==> src/rtl/ahb_to_spram.sv <==
// AHB-Lite slave bridge onto a single-port 32-bit block RAM (synchronous read, latency 1).
// Latency: zero wait state; read data appears in the data phase; writes are posted (direct or via a 1-entry buffer).
// Backpressure: none; hreadyout is tied high, and a write colliding with a read is parked in the buffer.
//
// Ports:
//   clka, rsta_n                 clock, synchronous active-low reset
//   hsel/haddr/htrans/hsize/     AHB-Lite address phase
//   hwrite/hready
//   hwdata                       AHB-Lite write data (data phase)
//   hreadyout/hresp/hrdata       AHB-Lite slave response
//   ram_en/ram_addr/ram_we/      RAM request port (byte write enables)
//   ram_wdata
//   ram_rdata                    RAM read data, valid the cycle after a read enable
module ahb_to_spram #(
  parameter int ADDR_WIDTH = 6
) (
  input  logic                  clka,
  input  logic                  rsta_n,
  input  logic                  hsel,
  input  logic [31:0]           haddr,
  input  logic [1:0]            htrans,
  input  logic [2:0]            hsize,
  input  logic                  hwrite,
  input  logic [31:0]           hwdata,
  input  logic                  hready,
  output logic                  hreadyout,
  output logic                  hresp,
  output logic [31:0]           hrdata,
  output logic                  ram_en,
  output logic [ADDR_WIDTH-1:0] ram_addr,
  output logic [3:0]            ram_we,
  output logic [31:0]           ram_wdata,
  input  logic [31:0]           ram_rdata
);

  logic                  accept;
  logic                  rd_issue;
  logic                  wr_accept;
  logic                  stash;
  logic                  drain;
  logic [3:0]            lanes;
  logic [ADDR_WIDTH-1:0] word_addr;

  logic                  rd_dphase;
  logic [ADDR_WIDTH-1:0] rd_addr;
  logic                  wr_dphase;
  logic [ADDR_WIDTH-1:0] wr_addr;
  logic [3:0]            wr_lanes;

  logic                  buf_valid;
  logic [ADDR_WIDTH-1:0] buf_addr;
  logic [3:0]            buf_we;
  logic [31:0]           buf_data;

  // Only the word-address bits and transfer-type bit 1 carry meaning here.
  logic unused_ok;
  assign unused_ok = ^{haddr[31:ADDR_WIDTH+2], htrans[0]};

  assign hreadyout = 1'b1;
  assign hresp     = 1'b0;

  assign word_addr = haddr[ADDR_WIDTH+1:2];
  assign accept    = hsel & hready & htrans[1];
  assign rd_issue  = accept & ~hwrite;
  assign wr_accept = accept & hwrite;

  // A write data phase that loses the RAM port to a read goes to the buffer;
  // the buffer drains on the next cycle where the port is otherwise unused.
  assign stash = wr_dphase & rd_issue;
  assign drain = buf_valid & ~rd_issue & ~wr_dphase;

  always_comb begin
    lanes = 4'b1111;
    case (hsize)
      3'd0:    lanes = 4'b0001 << haddr[1:0];
      3'd1:    lanes = haddr[1] ? 4'b1100 : 4'b0011;
      default: lanes = 4'b1111;
    endcase
  end

  always_ff @(posedge clka) begin
    if (!rsta_n) begin
      rd_dphase <= 1'b0;
      wr_dphase <= 1'b0;
      buf_valid <= 1'b0;
    end else begin
      rd_dphase <= rd_issue;
      wr_dphase <= wr_accept;
      if (stash) begin
        buf_valid <= 1'b1;
      end else if (drain) begin
        buf_valid <= 1'b0;
      end
    end
  end

  always_ff @(posedge clka) begin
    if (rd_issue) begin
      rd_addr <= word_addr;
    end
    if (wr_accept) begin
      wr_addr  <= word_addr;
      wr_lanes <= lanes;
    end
    if (stash) begin
      buf_addr <= wr_addr;
      buf_we   <= wr_lanes;
      buf_data <= hwdata;
    end
  end

  // RAM port arbitration: read address phase, then write data phase, then drain.
  always_comb begin
    ram_en    = 1'b0;
    ram_we    = 4'b0000;
    ram_addr  = '0;
    ram_wdata = '0;
    if (rsta_n) begin
      if (rd_issue) begin
        ram_en   = 1'b1;
        ram_addr = word_addr;
      end else if (wr_dphase) begin
        ram_en    = 1'b1;
        ram_we    = wr_lanes;
        ram_addr  = wr_addr;
        ram_wdata = hwdata;
      end else if (buf_valid) begin
        ram_en    = 1'b1;
        ram_we    = buf_we;
        ram_addr  = buf_addr;
        ram_wdata = buf_data;
      end
    end
  end

  // Bytes still parked in the buffer are newer than the RAM copy. The merge
  // uses the buffer as it stands this cycle, even if it drains at this edge.
  always_comb begin
    hrdata = '0;
    if (rsta_n && rd_dphase) begin
      for (int i = 0; i < 4; i++) begin
        if (buf_valid && buf_we[i] && (buf_addr == rd_addr)) begin
          hrdata[8*i +: 8] = buf_data[8*i +: 8];
        end else begin
          hrdata[8*i +: 8] = ram_rdata[8*i +: 8];
        end
      end
    end
  end

  // The write's own address phase always leaves the port free, so the buffer
  // is empty whenever a second stash could be needed.
  a_one_entry: assert property (@(posedge clka) disable iff (!rsta_n) stash |-> !buf_valid);

endmodule

==> config.mk <==
export PLATFORM = asap7
export DESIGN_NAME = ahb_to_spram
export DESIGN_NICKNAME = d
export VERILOG_FILES = /design/src/rtl/ahb_to_spram.sv
export SDC_FILE = /design/constraint.sdc
export NUM_CORES = 1
export LEC_CHECK = 0
export BUFFER_PORTS_ARGS = -buffer_cell BUFx2_ASAP7_75t_R
export CORE_MARGIN = 1
export CORE_UTILIZATION = 46
export CORNER = BC
export DETAILED_ROUTE_END_ITERATION = 10
export GPL_TIMING_DRIVEN = 0
export MAX_ROUTING_LAYER = M5
export PLACE_DENSITY = 0.9
export SETUP_SLACK_MARGIN = 2.0
export SYNTH_ARGS = -nofsm -noshare
export SYNTH_HDL_FRONTEND = slang
export SYNTH_SLANG_ARGS = --single-unit
==> constraint.sdc <==
# times in ps, capacitances in fF
create_clock -name clka -period 176 [get_ports clka]
set_input_delay 35.2 -clock clka [delete_from_list [all_inputs] [get_ports clka]]
set_output_delay 35.2 -clock clka [all_outputs]
set_load 1 [all_outputs]
==> results of run 1 <==
==> through the flow <==
step                setup WS (ps)  TNS (ps)
finish                      -95.5     -5119
global route                 -104     -5589
CTS                         -92.1     -4949
detailed placement          -45.3     -2708
global placement            -43.8     -2618
floorplan                   -22.5      -691
==> sequential cells by signal (all words and copies together), names as in the netlist <==
name / flops
buf_data: 32
buf_addr: 6
rd_addr: 6
wr_addr: 6
buf_we: 4
wr_lanes: 4
buf_valid: 1
rd_dphase: 1
wr_dphase: 1
==> final cells by class <==
cell class                      instances  share of cell area (%)
Buffer                                 45                    6.86
Clock buffer                            9                    1.12
Clock inverter                          7                    1.12
Inverter                               45                    2.43
Multi-Input combinational cell        366                    44.1
Sequential cell                        61                    21.7
Tap cell                               82                    2.91
Tie cell                                2                   0.107
Timing Repair Buffer                  187                    19.6
==> report_power, final <==
group,internal (uW),switching [uW]
clock network,154,245
registers,594,38.0
logic,150,121
total,898,403
==> cell families after synthesis <==
logic type | Yosys count | synth area share (%)
simple gates | 181 | 27.1
compound gates | 180 | 31.4
buf+inv | 90 | 10.3
flops | 61 | 29.7
xor+xnor | 5 | 1.41
other cells | 2 | 0.146
==> cells in the final DEF (no fill, tap or decap), drive strengths merged <==
cell / netlist / routed
INV: 45 / 51
NAND3: 1 / 1
OAI21: 2 / 2
XNOR2: 5 / 5
OR2: 1 / 1
NAND2: 50 / 50
AOI21: 36 / 36
NOR2: 18 / 18
OA211: 11 / 11
AO21: 41 / 41
CKINVDC: 0 / 1
OR3: 31 / 31
BUF: 45 / 241
AND3: 40 / 40
TIEHI: 1 / 1
TIELO: 1 / 1
DFFHQN: 61 / 61
OA22: 6 / 6
OA21: 84 / 84
AND2: 40 / 40
==> worst max-delay path: stages (launching register included) <==
cell and delay (ps):
DFFHQNx1 45, XNOR2x1 19, OA211x2 34, NAND3x2 23, BUFx6f 20, OA21x2 17, OA21x2 15, BUFx3 12
==> how the worst max path moves through the flow <==
stage                             to  slack (ps)
final                      hrdata[4]         -96
after floorplan            hrdata[1]         -23
after global routing       hrdata[4]        -104
after CTS                 hrdata[19]         -92
after detailed placement   hrdata[2]         -45
after global placement     hrdata[4]         -44
==> repair_timing <==
item                                    in CTS  in global routing
pin swaps                                   45                 27
gates resized for setup                    141                  3
hold endpoints to repair                     1                  4
setup buffers                               18                  3
endpoints found under the setup margin      75                 75
hold buffers                                 1                  4
cloned                                       7                  1
==> routing by layer <==
metal  GRT usage, %  part of all wire (%)  up-vias
M7                -                     0        -
M6                -                     0        0
M5             4.24                   5.3        0
M4             4.35                    13       89
M3             23.3                    47      470
M2             23.3                    34     2854
M1                -                     -     2127
==> metrics.cfg, run 1 <==
[status]
status = complete, but fails checks
violations = negative setup slack

[finish]
nFillCells = 577
regArea_um2 = 17.8
n_antenna_cell = 0
syn_to_final_growth_pct = 36.9
nNetsFinal = 823
stdcell_area_um2 = 82.1
drive_above_1_share_pct = 56.4
stdcell_count = 804
multi_input_area_um2 = 36.2
fin_util_pct = 65.4

[hold_path]
hold_path_depth = 2
min_to = wr_addr[5]$_DFFE_PP_
hp-start = haddr[7]
min-delay-path-class = in -> reg

[drt]
drt-m2-wl_um = 578
vias = 5540
drtAntennaViolNets = 0
drt-wirelength-per-cell_um = 2.11
wl_um = 1700
drt_iter0_drc = 86
firstDrtPassIters = 4
drt-vias-per-instance = 6.89
route.m3.wl_um = 802
wl_m4_um = 224
drcViolationCount = 0

[setup_path]
required_ps = 141
r2r_start = wr_dphase$_SDFF_PN0_
critPathLaunchType = register
reg2reg_slack_ps = 24
arrival_ps = 236
crit_type = reg -> out
r2r-end = buf_data[27]$_DFFE_PP_
crit_fanout = 10
worstRegToRegCells = 6
end_kind = primary output
cp-startpoint = rd_addr[3]$_DFFE_PP_

[logic_synthesis]
synth_commonest_cells = OA21x2 (84), DFFHQNx1 (61), NAND2x1 (49), INVx1 (45), AND2x2 (40)
synthArstFlopShare_pct = 0
ys_warn_count = 1
yosysTopAreaCellShare_pct = 29.7
postSynthCellCount = 519
yosysUniqueCellTypes = 27
yosys.cell_count.top_type = OA21x2
avgSynthCellArea_um2 = 0.115
ys_ff_latch = 61
yosys_most_used_dff = DFFHQNx1
syn_area_um2 = 59.9
yosys.area.top_type = DFFHQNx1
netlist_top_cells_area = DFFHQNx1 (30%), OA21x2 (14%), NAND2x1 (7.2%), AOI21x1 (7.0%), AND2x2 (5.8%)
ys_seq_area_share_pct = 29.7
postSynthNetCount = 625

[placed_design]
place_inst = 756
dp.final_hpwl_um = 1250
placed_area_um2 = 73.9
gp_congestion = 0.613
port_buffers = 155

[die]
die_width_um = 13.4
die-area_um2 = 180
num_rows = 41
die_y_um = 13.4
io-pin-count = 183
coreArea_um2 = 126
initial_core_util_pct = 47.7

[timing]
finalCritPeriodShare_pct = 154
max_freq_ghz = 3.68
fin_crit_ps = 272
slew_headroom_pct = 84.3
slew_violations = 0
setup_viol = 75
fin_hold_ws_ps = 2.32
hold_viol = 0
skew_ps = 2.92
rsz0062_at_grt = true
worstMarginPinSlew_ps = 50.2
layout_setup_ws_ps = -95.5

[power_and_ir_drop]
max-vdd-ir-drop_mv = 5.52
power_density_nw_per_um2 = 15900
p_leak_uw = 0.0646
total_power_uw = 1300

[global_route]
grt_pass1_vias = 5238
overflow = 0
grt_util_all_layers_pct = 14.8
grt_pass1_wl_um = 2580
grt_max_degree = 14

[clock_network]
h-tree-depth = 3
worstSkewPairLatency_ps = 48
clk_pin_slew_ps = 19
cts_tree = built
clk_path_buf_depth = 2
cts.sinks = 61
ctsRootBufferMaster = BUFx4
cts_buffers = 9

[job]
maxCapViolCount = 0

Power figures use the tool's default switching activity.
==> run 2: changes to the inputs <==
--- a/config.mk
+++ b/config.mk
@@ -5,7 +5,7 @@
 export SDC_FILE = /design/constraint.sdc
 export NUM_CORES = 1
 export LEC_CHECK = 0
-export BUFFER_PORTS_ARGS = -buffer_cell BUFx2_ASAP7_75t_R
+export BUFFER_PORTS_ARGS = -buffer_cell BUFx3_ASAP7_75t_R
 export CORE_MARGIN = 1
 export CORE_UTILIZATION = 46
 export CORNER = BC
==> metrics.cfg, run 2 (same netlist as run 1, synthesis figures left out) <==
[global_route]
grt_max_degree = 12  ; was 14
use_m3_pct = 23.6  ; was 23.3%
m2_usage_pct = 25.1  ; was 23.3%
overflow = 0  ; unchanged
grt_pass1_wl_um = 2650  ; was 2580 um
grt_pass1_vias = 5253  ; was 5238
grt_util_all_layers_pct = 15.1  ; was 14.8%
m4_usage_pct = 3.59  ; was 4.35%
grt.busiest_layer = M2  ; unchanged

[drt]
firstDrtPassIters = 3  ; was 4
wl_um = 1730  ; was 1700 um
drtAntennaViolNets = 0  ; unchanged
drt-wirelength-per-cell_um = 2.15  ; was 2.11 um
drt_iter0_drc = 128  ; was 86
drcViolationCount = 0  ; unchanged
drt-vias-per-instance = 6.87  ; was 6.89
vias = 5524  ; was 5540

[timing]
layout_setup_ws_ps = -95.9  ; was -95.5 ps
finalCritPeriodShare_pct = 154  ; about the same
fin_crit_ps = 272  ; about the same
finalSetupTns_ps = -5222  ; was -5119 ps
slew_headroom_pct = 84.5  ; was 84.3%
hold_viol = 0  ; unchanged
slew_violations = 0  ; unchanged
skew_ps = 2.88  ; was 2.92 ps
worstMarginPinSlew_ps = 49.7  ; was 50.2 ps
rsz0062_at_grt = true  ; unchanged
max_freq_ghz = 3.68  ; about the same
setup_viol = 75  ; unchanged

[die]
die-area_um2 = 180  ; unchanged
io-pin-count = 183  ; unchanged
die_y_um = 13.4  ; unchanged
coreArea_um2 = 126  ; unchanged
initial_core_util_pct = 47.7  ; unchanged
die_width_um = 13.4  ; unchanged
num_rows = 41  ; unchanged

[clock_network]
cts_tree = built  ; unchanged
worstSkewPairLatency_ps = 46  ; was 48 ps
ctsRootBufferMaster = BUFx4  ; unchanged
h-tree-depth = 3  ; unchanged
clk_path_buf_depth = 2  ; unchanged
cts.sinks = 61  ; unchanged
clk_pin_slew_ps = 17  ; was 19 ps
cts_buffers = 9  ; unchanged

[placed_design]
place_ws_ps = -43.8  ; was -45.3 ps
gp_congestion = 0.619  ; was 0.613
port_buffers = 155  ; unchanged
dp.final_hpwl_um = 1260  ; was 1250 um

[power_and_ir_drop]
power_density_nw_per_um2 = 17500  ; was 15900 nW/um^2
switchingPower_uw = 376  ; was 403 uW
max-vdd-ir-drop_mv = 8.72  ; was 5.52 mV
seqPwrFrac_pct = 42.9  ; was 48.5%
clkPwrFrac_pct = 37.5  ; was 30.6%
p_sw_share_pct = 25.5  ; was 31.0%
p_comb_share_pct = 19.6  ; was 20.8%
p_leak_uw = 0.0679  ; was 0.0646 uW
p_int_uw = 1100  ; was 898 uW

[finish]
syn_to_final_growth_pct = 40.7  ; was 36.9%
nNetsFinal = 823  ; unchanged
mostFrequentLayoutCell = BUFx3  ; unchanged
top_register = buf_data  ; unchanged
n_antenna_cell = 0  ; unchanged
largest_reg_flops = 32  ; unchanged
regArea_um2 = 17.8  ; unchanged
mostFrequentLayoutCells = BUFx3 (178), OA21x2 (84), DFFHQNx1 (61)  ; was BUFx3 (96), BUFx2 (95), OA21x2 (84)
drive_above_1_share_pct = 56.8  ; was 56.4%
multi_input_area_um2 = 36.4  ; was 36.2 um^2
nFillCells = 615  ; was 577

[status]
violations = negative setup slack  ; unchanged
status = complete, but fails checks  ; unchanged

[setup_path]
required_ps = 141  ; about the same
crit_fanout = 6  ; was 10
critPathLaunchType = register  ; unchanged
arrival_ps = 237  ; was 236 ps
end_kind = primary output  ; unchanged
crit_type = reg -> out  ; unchanged

[job]
maxCapViolCount = 0  ; unchanged

[hold_path]
min-delay-path-class = in -> reg  ; unchanged

==> run 2: cell types whose count changed in the layout (fill, tap and decap cells not counted), sizes merged <==
cell     before  now
CKINVDC       1    0
BUF         241  246
INV          51   47
==> run 2: metal layers <==
metal	part of all wire [%]	vias to the layer above	wire (um)
M1	-	2124	-
M2	35	2880	612
M3	49	435	841
M4	11	85	192
M5	4.8	0	83
M6	0	0	0
M7	0	-	0
==> run 2: critical path, cell delays in order (launching register included) <==
cell      delay, ps
DFFHQNx1         45
XNOR2x1          19
OA211x2          27
AND3x4           28
BUFx3            19
AND3x1           20
OA21x2           17
BUFx3            12
==> run 2: path summary, 6_finish.rpt <==
path	start	to	slack, ps	depth (start not counted)
max	rd_addr[0]$_DFFE_PP_	hrdata[6]	-96	7
min	haddr[3]	wr_addr[1]$_DFFE_PP_	2	2
max reg2reg	wr_dphase$_SDFF_PN0_	buf_data[30]$_DFFE_PP_	23	6
min reg2reg	wr_lanes[0]$_SDFFCE_PN1P_	wr_lanes[0]$_SDFFCE_PN1P_	41	1
==> run 2: area by class of cell <==
| class | instances | share of cell area [%] |
|---|---|---|
| tap | 82 | 2.84 |
| inverter | 45 | 2.37 |
| buffer | 44 | 6.47 |
| tie | 2 | 0.104 |
| clock inverter | 2 | 0.225 |
| timing repair buffer | 188 | 21.1 |
| clock buffer | 14 | 2.63 |
| multi-input combinational | 366 | 43.2 |
| sequential | 61 | 21.1 |
==> run 2: power groups by stage <==
stage | Clock, uW | Sequential (uW) | Combinational (uW)
floorplan | 0 | 648 | 171
global placement | 0 | 651 | 253
detailed placement | 0 | 653 | 257
CTS | 554 | 632 | 280
global route | 574 | 635 | 300
finish | 554 | 633 | 289
==> run 2: metrics by stage <==
step	power, uW	hold WS [ps]	std cells	util, %	cell area (um^2)
global placement	904	39.9	756	60.7	76.2
CTS	1470	0.454	794	66.0	82.9
floorplan	819	34.7	519	-	60.2
detailed placement	910	40.2	756	60.7	76.2
global route	1510	0.0591	804	67.2	84.3
finish	1480	2.08	804	67.2	84.3
==> run 2: repair_timing <==
| action | CTS | global route |
|---|---|---|
| gates cloned | 5 | 2 |
| setup endpoints to repair | 75 | 75 |
| pin swaps | 27 | 39 |
| gates resized for setup | 52 | 12 |
| hold endpoints to repair | 1 | 5 |
| hold buffers | 1 | 5 |
| setup buffers | 16 | 6 |
==> run 3: changes to the inputs <==
--- a/config.mk
+++ b/config.mk
@@ -6,8 +6,10 @@
 export NUM_CORES = 1
 export LEC_CHECK = 0
 export BUFFER_PORTS_ARGS = -buffer_cell BUFx3_ASAP7_75t_R
+export CELL_PAD_IN_SITES_DETAIL_PLACEMENT = 0
+export CELL_PAD_IN_SITES_GLOBAL_PLACEMENT = 1
 export CORE_MARGIN = 1
-export CORE_UTILIZATION = 46
+export CORE_UTILIZATION = 34
 export CORNER = BC
 export DETAILED_ROUTE_END_ITERATION = 10
 export GPL_TIMING_DRIVEN = 0
==> metrics.cfg, run 3 (same netlist as run 1, synthesis figures left out) <==
[setup_path]
crit_type = reg -> out  ; unchanged
arrival_ps = 232  ; was 237 ps
end_kind = primary output  ; unchanged
r2r_start = wr_dphase$_SDFF_PN0_  ; unchanged
max_stage_delay_ps = 43  ; was 45 ps
crit_fanout = 10  ; was 6
reg2reg_slack_ps = 21  ; was 23 ps
r2r-end = buf_data[28]$_DFFE_PP_  ; was buf_data[30]$_DFFE_PP_
critPathLaunchType = register  ; unchanged
worstRegToRegCells = 6  ; unchanged
required_ps = 141  ; about the same
path_cells = XNOR2x1, OA211x2, AND3x4, BUFx6f, AND3x1, OA21x2, BUFx3  ; was XNOR2x1, OA211x2, AND3x4, BUFx3, AND3x1, OA21x2, BUFx3
worst_path_max_delay_cell = DFFHQNx1  ; unchanged

[timing]
max_freq_ghz = 3.75  ; was 3.68 GHz
slew_headroom_pct = 84.7  ; was 84.5%
hold_viol = 0  ; unchanged
fin_crit_ps = 267  ; was 272 ps
slew_violations = 0  ; unchanged
finalCritPeriodShare_pct = 152  ; was 154%
skew_ps = 2.17  ; was 2.88 ps
worstMarginPinSlew_ps = 48.9  ; was 49.7 ps
setup_viol = 75  ; unchanged
layout_setup_ws_ps = -90.8  ; was -95.9 ps
rsz0062_at_grt = true  ; unchanged
fin_hold_ws_ps = 3.15  ; was 2.08 ps

[finish]
n_antenna_cell = 0  ; unchanged
stdcell_count = 815  ; was 804
mostFrequentLayoutCells = BUFx3 (177), OA21x2 (84), DFFHQNx1 (60)  ; was BUFx3 (178), OA21x2 (84), DFFHQNx1 (61)
drive_above_1_share_pct = 59.1  ; was 56.8%
multi_input_area_um2 = 37.4  ; was 36.4 um^2
syn_to_final_growth_pct = 41.6  ; was 40.7%
regArea_um2 = 17.8  ; about the same
nFillCells = 913  ; was 615
top_register = buf_data  ; unchanged
largest_reg_flops = 32  ; unchanged
mostFrequentLayoutCell = BUFx3  ; unchanged
stdcell_area_um2 = 84.9  ; was 84.3 um^2
nNetsFinal = 821  ; was 823

[die]
die_y_um = 15.3  ; was 13.4 um
coreArea_um2 = 171  ; was 126 um^2
initial_core_util_pct = 35.0  ; was 47.7%
num_rows = 48  ; was 41
die-area_um2 = 233  ; was 180 um^2
io-pin-count = 183  ; unchanged
die_width_um = 15.3  ; was 13.4 um

[clock_network]
clk_path_buf_depth = 2  ; unchanged
h-tree-depth = 3  ; unchanged
cts.sinks = 61  ; unchanged
clk_pin_slew_ps = 15  ; was 17 ps
cts_buffers = 9  ; unchanged
worstSkewPairLatency_ps = 46  ; about the same
cts_tree = built  ; unchanged
ctsRootBufferMaster = BUFx4  ; unchanged

[drt]
firstDrtPassIters = 4  ; was 3
drt-vias-per-instance = 6.58  ; was 6.87
wl_um = 1710  ; was 1730 um
maxUsedRoutingLayer = M5  ; unchanged
drtAntennaViolNets = 0  ; unchanged
drcViolationCount = 0  ; unchanged
vias = 5364  ; was 5524
route.m3.wl_um = 830  ; was 841 um
drt_iter0_drc = 97  ; was 128
drt-m2-wl_um = 611  ; was 612 um
wl_m4_um = 169  ; was 192 um
drt-wirelength-per-cell_um = 2.10  ; was 2.15 um

[status]
violations = negative setup slack  ; unchanged
status = complete, but fails checks  ; unchanged

[job]
maxCapViolCount = 0  ; unchanged

[global_route]
grt_pass1_vias = 5345  ; was 5253
grt_pass1_wl_um = 2610  ; was 2650 um
grt_max_degree = 11  ; was 12
overflow = 0  ; unchanged
grt_util_all_layers_pct = 11.6  ; was 15.1%

[placed_design]
placed_area_um2 = 76.6  ; was 76.2 um^2
dp.final_hpwl_um = 1290  ; was 1260 um
gp_congestion = 0.591  ; was 0.619
port_buffers = 155  ; unchanged
place_inst = 770  ; was 756
place_ws_ps = -46.8  ; was -43.8 ps

[hold_path]
min_to = wr_addr[0]$_DFFE_PP_  ; was wr_addr[1]$_DFFE_PP_
min-delay-path-class = in -> reg  ; unchanged
hp-start = haddr[2]  ; was haddr[3]
hold_path_depth = 2  ; unchanged

[power_and_ir_drop]
max-vdd-ir-drop_mv = 6.01  ; was 8.72 mV
power_density_nw_per_um2 = 15800  ; was 17500 nW/um^2
p_leak_uw = 0.0687  ; was 0.0679 uW

run 3: changes by cell type in the layout (fill, tap and decap cells not counted), moves of 2 or more:
cell and delta:
BUFx2 -2, BUFx24 -2, BUFx4 +2, BUFx4f +2, NAND2x1 -17, NAND2x2 +17
run 3: per-stage QoR:
step / total power (uW) / utilization [%] / setup TNS (ps)
after global placement: 907 / 44.7 / -2911
after detailed placement: 911 / 44.7 / -2925
final: 1340 / 49.5 / -5043
after floorplan: 819 / - / -691
after global routing: 1370 / 49.5 / -5660
after CTS: 1340 / 49.2 / -5056
run 3: worst max-delay path by stage:
| stage | startpoint | cells past startpoint | slack [ps] | endpoint |
|---|---|---|---|---|
| floorplan | buf_addr[0]$_DFFE_PP_ | 6 | -23 | hrdata[1] |
| global placement | buf_addr[0]$_DFFE_PP_ | 7 | -45 | hrdata[1] |
| detailed placement | buf_addr[0]$_DFFE_PP_ | 7 | -47 | hrdata[17] |
| CTS | buf_addr[0]$_DFFE_PP_ | 7 | -90 | hrdata[17] |
| global route | rd_addr[0]$_DFFE_PP_ | 7 | -100 | hrdata[17] |
| finish | buf_addr[3]$_DFFE_PP_ | 7 | -91 | hrdata[4] |
run 3: final cells by class:
| class | instances | area share [%] |
|---|---|---|
| Sequential cell | 61 | 21.0 |
| Tie cell | 2 | 0.103 |
| Inverter | 45 | 2.35 |
| Timing Repair Buffer | 186 | 20.6 |
| Tap cell | 96 | 3.30 |
| Buffer | 44 | 6.55 |
| Clock buffer | 15 | 2.03 |
| Multi-Input combinational cell | 366 | 44.1 |
run 3: metal layers:
metal  global-route usage (%)  up-vias
M1                          -     2120
M4                       3.11       97
M6                          -        0
M3                       18.3      338
M7                          -        -
M2                       18.8     2809
M5                       3.02        0
run 3: repair_timing:
| item | 4_1_cts | 5_1_grt |
|---|---|---|
| setup buffers | 20 | 2 |
| cloned | 6 | 1 |
| pin swaps | 63 | 9 |
| hold buffers | 1 | 2 |
| endpoints found under the hold margin | 1 | 2 |
| endpoints found under the setup margin | 75 | 75 |
| resized for setup | 79 | 9 |
run 3: power breakdown:
part           total (uW)  internal, uW  switching (uW)
combinational         291           165             126
sequential            632           596            36.3
clock                 418           233             186
run 3: critical path, delay by kind of cell (launching register included):
kind / cells / cell delay (ps)
xor+xnor: 1 / 18
flops: 1 / 43
buf+inv: 2 / 29
simple gates: 2 / 42
compound gates: 2 / 50
